<file path="config.mk">
export PLATFORM = asap7
export DESIGN_NAME = stream_hsmooth
export DESIGN_NICKNAME = d
export VERILOG_FILES = /design/src/rtl/stream_hsmooth.sv
export SDC_FILE = /design/constraint.sdc
export NUM_CORES = 1
export LEC_CHECK = 0
export BUFFER_PORTS_ARGS = -buffer_cell BUFx3_ASAP7_75t_R
export CORE_MARGIN = 1
export CORE_UTILIZATION = 56
export CORNER = BC
export DETAILED_ROUTE_END_ITERATION = 8
export HOLD_SLACK_MARGIN = 12.0
export PLACE_DENSITY = 0.86
export SYNTH_ARGS = -nofsm -noshare
export SYNTH_HDL_FRONTEND = slang
export SYNTH_SLANG_ARGS = --single-unit
export TNS_END_PERCENT = 30
</file>
<file path="constraint.sdc">
# times in ps, capacitances in fF
create_clock -name clk -period 400 [get_ports clk]
set_clock_uncertainty 20 [all_clocks]
set_input_delay 80 -clock clk [delete_from_list [all_inputs] [get_ports clk]]
set_output_delay 80 -clock clk [all_outputs]
set_load 1 [all_outputs]
</file>
<file path="src/rtl/stream_hsmooth.sv">
// Horizontal 3-tap (1,2,1)/4 smoothing of video rows on a 24-bit RGB valid/ready stream.
// Headers, non-video packets and unfiltered frames are forwarded unchanged.
module stream_hsmooth #(
  parameter logic [10:0] IMAGE_W = 11'd640
) (
  input  logic        clk,
  input  logic        reset,
  input  logic [23:0] sink_data,
  input  logic        sink_valid,
  output logic        sink_ready,
  input  logic        sink_sop,
  input  logic        sink_eop,
  output logic [23:0] source_data,
  output logic        source_valid,
  input  logic        source_ready,
  output logic        source_sop,
  output logic        source_eop,
  input  logic        filter_en
);

  localparam int unsigned PIX_W = 24;
  localparam int unsigned COL_W = 11;

  typedef enum logic [2:0] {
    WAIT_SOP = 3'd0,
    PASS     = 3'd1,
    FIRST    = 3'd2,
    RUN      = 3'd3,
    FLUSH    = 3'd4
  } state_t;

  state_t             state;
  logic [COL_W-1:0]   col;
  logic [PIX_W-1:0]   left;
  logic [PIX_W-1:0]   cur;
  logic               held_eop;

  logic               slot_free;
  logic               accept;
  logic               last_col;
  logic [COL_W-1:0]   col_next;

  // Per channel: (l + 2c + r) >> 2, truncating.
  function automatic logic [PIX_W-1:0] smooth(input logic [PIX_W-1:0] l,
                                               input logic [PIX_W-1:0] c,
                                               input logic [PIX_W-1:0] r);
    logic [PIX_W-1:0] res;
    logic [9:0]       sum;
    res = '0;
    for (int ch = 0; ch < 3; ch++) begin
      sum = 10'(l[ch*8 +: 8]) + 10'({c[ch*8 +: 8], 1'b0}) + 10'(r[ch*8 +: 8]);
      res[ch*8 +: 8] = sum[9:2];
    end
    return res;
  endfunction

  assign slot_free  = ~source_valid | source_ready;
  assign sink_ready = slot_free & (state != FLUSH);
  assign accept     = sink_valid & sink_ready;
  assign last_col   = (col == IMAGE_W - 11'd1);
  assign col_next   = last_col ? '0 : col + 11'd1;

  always_ff @(posedge clk or posedge reset) begin
    if (reset) begin
      state        <= WAIT_SOP;
      col          <= '0;
      left         <= '0;
      cur          <= '0;
      held_eop     <= 1'b0;
      source_data  <= '0;
      source_valid <= 1'b0;
      source_sop   <= 1'b0;
      source_eop   <= 1'b0;
    end else begin
      if (slot_free) source_valid <= 1'b0;

      if (accept) begin
        if (sink_sop) begin
          // A sop restarts packet parsing from any state; held pixels are dropped.
          source_data  <= sink_data;
          source_valid <= 1'b1;
          source_sop   <= 1'b1;
          source_eop   <= sink_eop;
          col          <= '0;
          if (sink_eop)
            state <= WAIT_SOP;
          else if ((sink_data[3:0] == 4'd0) && filter_en)
            state <= FIRST;
          else
            state <= PASS;
        end else begin
          unique case (state)
            FIRST: begin
              left <= sink_data;
              cur  <= sink_data;
              col  <= col_next;
              if (sink_eop || last_col) begin
                state    <= FLUSH;
                held_eop <= sink_eop;
              end else begin
                state <= RUN;
              end
            end
            RUN: begin
              source_data  <= smooth(left, cur, sink_data);
              source_valid <= 1'b1;
              source_sop   <= 1'b0;
              source_eop   <= 1'b0;
              left         <= cur;
              cur          <= sink_data;
              col          <= col_next;
              if (sink_eop || last_col) begin
                state    <= FLUSH;
                held_eop <= sink_eop;
              end
            end
            default: begin
              source_data  <= sink_data;
              source_valid <= 1'b1;
              source_sop   <= 1'b0;
              source_eop   <= sink_eop;
              if ((state == PASS) && sink_eop) state <= WAIT_SOP;
            end
          endcase
        end
      end else if ((state == FLUSH) && slot_free) begin
        // Right edge replicated for the last pixel of the row.
        source_data  <= smooth(left, cur, cur);
        source_valid <= 1'b1;
        source_sop   <= 1'b0;
        source_eop   <= held_eop;
        state        <= held_eop ? WAIT_SOP : FIRST;
      end
    end
  end

endmodule

</file>
==> results of run 1 <==
-- Yosys cell counts (15+ instances only) --
library cell	count
AND2x2	22
AO21x1	39
AOI21x1	38
BUFx2	46
DFFASRHQNx1	90
FAx1	32
INVx1	100
MAJx2	44
NAND2x1	55
OA211x2	53
OA21x2	49
OAI21x1	15
OR2x2	21
OR3x1	24
XNOR2x2	35
XOR2x2	17
-- cells by family after synthesis --
kind of cell	Yosys count	synth area share, %
AOI/OAI and AO/OA	230	25.1
DFF	90	32.6
and+or+nand+nor	165	14.2
buffers and inverters	152	8.03
xor gates and xnor gates	54	8.30
other	1	0.0418
adders and majority gates	76	11.8
-- per-stage QoR --
step	worst slack, ps	area (µm²)	setup TNS, ps	instances	hold slack (ps)
after detailed placement	-20.9	117	-37.9	1006	19.0
after floorplan	-36.4	109	-79.9	857	17.3
after global placement	-14.6	117	-19.5	1006	18.7
final	1.85	119	0	1023	19.3
after global routing	-9.25	119	-16.4	1023	20.1
after CTS	0.573	118	0	1023	19.1
-- registers in the layout, indices dropped and copies added (netlist names) --
register and flops:
source_data 24, held_eop 1, source_eop 1, left 24, source_valid 1, col 11, source_sop 1, cur 24
state 3
-- area by class of cell --
type	instances	area, µm²	area share (%)
Clock buffer	14	1.65	1.39
Clock inverter	1	0.0875	0.0738
Inverter	101	4.49	3.79
Multi-Input combinational cell	525	62.2	52.4
Sequential cell	90	34.1	28.8
Tap cell	100	2.92	2.46
Timing Repair Buffer	102	9.16	7.73
Tie cell	90	3.94	3.32
-- what timing repair did --
item | CTS | global route
pin swaps | 2 | 5
setup buffers | 2 | 0
resized for setup | 0 | 1
setup endpoints to repair | 3 | 2
-- per-layer routing --
layer	global-route usage (%)	wire length [µm]	part of all wire (%)
M3	20.5	1000	51
M7	0	0	0
M6	0	0	0
M5	2.48	47	2.4
M2	23.5	671	34
M4	2.00	239	12
-- cell usage in the layout, fill, tap and decap left out, types with 14 or more instances in the layout --
cell type     n
XOR2x2       17
INVx1        97
OR3x1        24
FAx1         32
NOR2x1       14
OA211x2      53
XNOR2x2      35
TIEHIx1      90
OR2x2        21
OAI21x1      15
MAJx2        44
AND2x2       22
AO21x1       39
BUFx3        98
OA21x2       49
NAND2x1      55
AOI21x1      38
DFFASRHQNx1  90
-- worst paths after layout --
kind	start	depth (start not counted)	endpoint
max in group asynchronous	reset	3	left[16]
min reg2reg	source_data[4]	1	source_data[4]
min in group asynchronous	reset	3	left[5]
min	source_data[4]	1	source_data[4]
max reg2reg	left[17]	17	source_data[22]
max	left[17]	17	source_data[22]
==> impl_results.md, run 1 <==
- Status: complete, no violations
- Synth top area cells: DFFASRHQNx1, FAx1, OA211x2, MAJx2, XNOR2x2
- Fin. max-slew vios: 0
- Core area: 184 µm²
- Clock Latency Late Sink: 49 ps
- Worst hold path class: register to register
- Max stage delay on crit path: 46 ps
- Setup CP Type: register to register
- Share of layout cells above drive strength 1: 40.3%
- Worst path arrival time: 423 ps
- # port buffers: 58
- Crit-path leading delay family: adder cells
- Area grow syn2layout: 13.2%
- Crit Path Max Fanout: 2
- CTS HTree Levels: 3
- Crit path time final: 398 ps
- Routed wire per std cell: 1.92 µm
- Global-route wire length before repair: 3240 µm
- CP Data Required Time: 425 ps
- Max Fclk: 2510 MHz
- RSZ-0062 raised after global routing: true
- Via/cell ratio: 7.40
- Actual slew at the worst max-slew pin: 135 ps
- Syn avg cell area: 0.136 µm²
- CTS tree: built
- Row cnt: 50
- Final setup vio count: 0
- Hold buffers post-CTS: 0
- Cell count after synthesis: 768
- DR vias: 7570
- Final worst-path cycle share: 99.5%
- Sequential share of the synthesized area: 32.6%
- Post-detail-place hpwl: 1450 µm
- Initial drt markers: 251
- Gpl congestion: 0.563
- Critical-path cell list: NOR2x1, FAx1, XNOR2x2, XNOR2x2, INVx2, FAx1, INVx1, MAJx2, MAJx2, MAJx2, MAJx2, INVx2, FAx1, AND2x2, OR3x1, OA211x2, AO21x1
- Gr ovfl total: 0
- Number of synthesis warnings: 1
- Fill count: 961
- Largest net degree at the start of global routing: 91
- Antenna viol nets, final: 0
- DRT Pass-1 Iters: 4
- Sinks on Clock Net: 90
- Fin. Hold Viols: 0
- Post-layout util: 64.5%
- Worst setup EP type: register
- Synth area leader: DFFASRHQNx1
- Clock-pin slew of the registers on the worst-case setup and hold paths: 20 ps
- Top-area cell type share of the netlist area: 32.6%
- CP max stage cell: DFFASRHQNx1
- GRT Resource Usage Total: 9.96%
- Die Area: 246 µm²
- Synth Cell Area: 105 µm²
- TritonCTS Buffers: 9
- Residual DRC count: 0
- Worst slew margin: 57.9%
- R2r setup slk: 2 ps
- Ys flop type: DFFASRHQNx1
- CTS max path bufs: 2
- WL final: 1960 µm
- CP dominant cell by count: MAJx2
- Nets: 982
- Max_cap viols: 0
- Starting density of the core: 57.0%
- Die X: 15.7 µm
- Die height: 15.7 µm
- Ports: 59
- CP bufs+invs: 3
- Post-synthesis register bit count: 90
- CTS Root Cell: BUFx4
- N_diodes: 0
- Cell variety after synth: 42
- Vias in the first global route: 6890
- Crit start category: register
- Async S/R FF share, synth: 100%
Power of run 1 is left out: the tool's default activity adds up to more than one toggle a clock period on the data nets, which glitch-free logic cannot reach.
==> inputs of run 2 (changes only) <==
- MAX_ROUTING_LAYER: default -> M5
- PLACE_DENSITY: 0.86 -> 0.85
==> impl_results.md, run 2 (synthesis results as in run 1) <==
- Endpoint, Worst Hold: source_data[15]
- Die X: 15.7 µm
- Setup CP Type: register to register
- Vias in the first global route: 6843
- Gpl congestion: 0.623
- Row cnt: 50
- Global-route wire length before repair: 3240 µm
- Worst path arrival time: 419 ps
- Residual DRC count: 0
- R2r setup slk: 7 ps
- Core area: 184 µm²
- Hold buffers post-CTS: 0
- Worst hold path class: register to register
- DR vias: 7520
- Crit start category: register
- Routed wire per std cell: 1.92 µm
- CTS max path bufs: 2
- Max_cap viols: 0
- Status: complete, no violations
- Antenna viol nets, final: 0
- DRT Pass-1 Iters: 4
- Final worst-path cycle share: 98.3%
- Final setup vio count: 0
- Area grow syn2layout: 13.4%
- WL final: 1980 µm
- Fin. max-slew vios: 0
- Worst setup EP type: register
- Commonest non-fill, non-tap cell in the layout: BUFx3
- Ports: 59
- TritonCTS Buffers: 9
- DP Cell Count: 1010
- Share of layout cells above drive strength 1: 40.9%
- CTS Root Cell: BUFx4
- Hold Path Stages: 1
- Crit Path Max Fanout: 2
- Final setup TNS: 0 ps
- Starting density of the core: 57.0%
- Worst R2R End: source_data[22]
- Fin. Hold Viols: 0
- Initial drt markers: 287
- R2r startpoint: cur[17]
- Die height: 15.7 µm
- Die Area: 246 µm²
- CTS HTree Levels: 3
- # port buffers: 58
- Max Fclk: 2540 MHz
- Largest net degree at the start of global routing: 49
- Via/cell ratio: 7.29
- Post-detail-place hpwl: 1490 µm
- Most frequent cells in the layout: BUFx3, INVx1, DFFASRHQNx1, TIEHIx1, NAND2x1
- CTS tree: built
- Final Non-Filler Cells: 1032
- Worst slew margin: 51.0%
- Nets: 990
- Hold_sp: source_data[15]
- Regs by FF count: cur: 24 flops, left: 24 flops, source_data: 24 flops
- Clock Latency Late Sink: 49 ps
- RSZ-0062 raised after global routing: true
- Cell depth of the worst flop-to-flop path: 15
- Actual slew at the worst max-slew pin: 157 ps
- Gr ovfl total: 0
- Crit path time final: 393 ps
- Sinks on Clock Net: 90
- N_diodes: 0
- CP Data Required Time: 426 ps
- GRT Resource Usage Total: 13.1%
- Clock-pin slew of the registers on the worst-case setup and hold paths: 20 ps
[run 2: worst max-delay path by stage]
stage	start	endpoint	slack, ps
finish	cur[17]	source_data[22]	7
global route	cur[8]	source_data[14]	-6
CTS	cur[16]	source_data[22]	0.7
global placement	cur[16]	source_data[22]	-20
floorplan	left[17]	source_data[22]	-36
detailed placement	cur[16]	source_data[22]	-23
[run 2: cell type report]
class | instances | area [µm²]
clock buffers | 14 | 1.28
clock inverters | 2 | 0.160
fillers | 942 | 64.9
inverters | 101 | 4.49
multi-input cells | 525 | 62.2
flip-flops and latches | 90 | 34.1
well taps | 100 | 2.92
tie cells | 90 | 3.94
repair buffers | 110 | 9.74
[run 2: per-layer routing]
layer	vias up	wire length (µm)	track usage (%)
M6	0	0	-
M4	52	212	1.94
M5	0	56	2.80
M2	4211	700	23.5
M7	-	0	-
M1	2765	-	-
M3	492	1010	20.7
[run 2: stage by stage]
step                worst slack (ps)  hold WS (ps)  instance area (µm²)  util (%)
finish                          6.70          19.2                  119      64.7
global route                   -6.39          20.1                  119      64.7
detailed placement             -22.9          19.2                  117      63.6
global placement               -19.6          19.1                  117      63.6
floorplan                      -36.4          17.3                  109         -
CTS                            0.685          19.3                  119      64.5
[run 2: worst max-delay path, stage by stage (launching register included)]
cell and delay (ps):
DFFASRHQNx1 44, INVx1 17, FAx1 23, BUFx3 19
MAJx2 19, MAJx2 22, MAJx2 21, MAJx2 22
FAx1 41, MAJx2 28, INVx2 7, FAx1 27
AND2x2 19, OR3x1 19, OA211x2 27, AO21x1 16
[run 2: repair_timing]
action | 4_1_cts | 5_1_grt
pin swaps | 5 | 7
setup buffers | 3 | 3
setup endpoints to repair | 3 | 3
resized for setup | 0 | 1
Power of run 2 is left out for the same reason.
==> inputs of run 3 (changes only) <==
- ABC_AREA: default -> 1
==> impl_results.md, run 3 <==
- Largest family of logic cells by synthesized area: compound AO/OA/AOI/OAI gates
- Sinks on Clock Net: 90
- Nets: 1062
- Hold buffers post-CTS: 0
- CP Data Required Time: 416 ps
- DRT Pass-1 Iters: 4
- Crit Path Max Fanout: 2
- Worst hold path class: register to register
- Final worst-path cycle share: 98.8%
- Residual DRC count: 0
- Number of synthesis warnings: 1
- Die X: 15.9 µm
- Ports: 59
- Setup CP Type: register to register
- Global-route wire length before repair: 3430 µm
- RSZ-0062 raised after global routing: true
- Clock-pin slew of the registers on the worst-case setup and hold paths: 20 ps
- Starting density of the core: 56.8%
- CTS Root Cell: BUFx4
- R2r setup slk: 5 ps
- Cell variety after synth: 41
- TritonCTS Buffers: 9
- Sequential share of the synthesized area: 31.4%
- Cell count after synthesis: 850
- DR vias: 7783
- Synth Cell Area: 109 µm²
- Hold Path Stages: 1
- Die height: 15.9 µm
- Hold WS: 18.8 ps
- Row cnt: 51
- Initial drt markers: 250
- Gpl congestion: 0.672
- Hold_sp: source_data[10]
- Routed wire per std cell: 1.90 µm
- # port buffers: 58
- Reg area: 34.1 µm²
- Status: complete, no violations
- Worst path arrival time: 411 ps
- Final setup TNS: 0 ps
- Area of the multi-input gates: 64.1 µm²
- Post-detail-place hpwl: 1590 µm
- Fill count: 974
- Gr ovfl total: 0
- Adder-cell area share of the yosys netlist: 7.71%
- Synth top area cells: DFFASRHQNx1, AO21x1, NOR2x1, FAx1, INVx1
- R2r startpoint: cur[16]
- CTS max path bufs: 2
- Vias in the first global route: 7212
- Most numerous cell in the Yosys netlist: INVx1
- GRT Resource Usage Total: 13.7%
- Commonest non-fill, non-tap cell in the layout: INVx1
- Most frequent cells in the layout: INVx1, AO21x1, NOR2x1, DFFASRHQNx1, TIEHIx1
- Clock Latency Late Sink: 50 ps
- Worst slew margin: 61.1%
- Synth area leader: DFFASRHQNx1
- Crit path time final: 395 ps
- Async S/R FF share, synth: 100%
- Worst R2R End: source_data[22]
- N_diodes: 0
- CTS tree: built
- Largest net degree at the start of global routing: 37
- Ys flop type: DFFASRHQNx1
- Syn avg cell area: 0.128 µm²
- Final Cell Area: 122 µm²
- CTS HTree Levels: 3
- Post-synthesis xor/xnor area fraction: 5.58%
- Cell depth of the worst flop-to-flop path: 19
- Top-area cell type share of the netlist area: 31.4%
- Core area: 191 µm²
- Antenna viol nets, final: 0
- Place WS: 3.98 ps
- Final setup margin: 4.94 ps
- Endpoint, Worst Hold: source_data[10]
- Dpl cell area: 120 µm²
- Post-synthesis simple-gate area fraction: 21.0%
- Fin. Hold Viols: 0
- Final setup vio count: 0
- Max Fclk: 2530 MHz
- Fin. max-slew vios: 0
- Regs by FF count: cur: 24 flops, left: 24 flops, source_data: 24 flops
- Post-synthesis register bit count: 90
- Max_cap viols: 0
- Via/cell ratio: 7.05
- Area grow syn2layout: 12.2%
- Share of layout cells above drive strength 1: 24.1%
- Compound-Gate Fraction of Synth Area: 24.8%
- List of most frequent post-synthesis cells: INVx1, AO21x1, NOR2x1, DFFASRHQNx1, NAND2x1
- Actual slew at the worst max-slew pin: 124 ps
- WL final: 2090 µm
- Worst setup EP type: register
- Crit start category: register
- Die Area: 253 µm²
## run 3: changes by cell type after synthesis, moves of 19 or more
cell and delta:
NOR2x1 +84, AO21x1 +74, OA211x2 -52, INVx1 +41
MAJx2 -30, XNOR2x2 -29, BUFx2 -26, OR3x1 -24
AND3x1 +23, OAI21x1 +21, OA21x2 -19
## run 3: worst max path at each step
stage | start | to | slack (ps) | cells past startpoint
after floorplan | cur[16] | source_data[22] | -27 | 18
after global placement | cur[16] | source_data[22] | 11 | 19
after detailed placement | cur[16] | source_data[22] | 4 | 19
after CTS | cur[16] | source_data[22] | 5 | 19
after global routing | cur[16] | source_data[22] | -12 | 19
final | cur[16] | source_data[22] | 5 | 19
## run 3: routing by layer
layer	wire (µm)	part of all wire (%)	vias to the layer above	GRT usage (%)
M4	258	12	56	1.94
M7	0	0	-	-
M2	708	34	4285	24.9
M1	-	-	2880	-
M5	61	2.9	0	2.80
M6	0	0	0	-
M3	1070	51	562	21.8
## run 3: cells by family (layout without fill, tap and decap cells)
family,after synthesis,count (layout)
fa+ha+maj,46,46
compound gates,255,255
xor+xnor,37,37
other cells,1,90
simple gates,234,234
flops,90,90
buf+inv,187,250
## run 3: worst max-delay path: stages, from the launching register on
cell,delay [ps]
DFFASRHQNx1,45
INVx1,11
NAND2x1,13
INVx1,11
FAx1,30
BUFx3,20
FAx1,16
INVx1,12
FAx1,17
INVx1,13
FAx1,17
INVx1,13
MAJx2,22
NOR2x1,7
OR2x2,15
FAx1,18
FAx1,31
OA21x2,20
OA21x2,15
AO22x1,15
## run 3: stage by stage
| step | std cells | util [%] |
|---|---|---|
| finish | 1104 | 63.7 |
| global route | 1104 | 63.7 |
| CTS | 1104 | 63.7 |
| detailed placement | 1089 | 62.6 |
| global placement | 1089 | 62.6 |
| floorplan | 939 | - |
## run 3: cell type report
class | instances | share of cell area (%)
clock buffers | 14 | 1.67
tie cells | 90 | 3.23
flip-flops and latches | 90 | 28.0
multi-input cells | 572 | 52.7
repair buffers | 85 | 6.35
well taps | 102 | 2.44
inverters | 151 | 5.58
## run 3: timing repair
item,in CTS,in global routing
gates resized for setup,0,0
setup buffers,1,0
endpoints found under the hold margin,0,0
endpoints found under the setup margin,1,2
Power of run 3 is left out for the same reason.
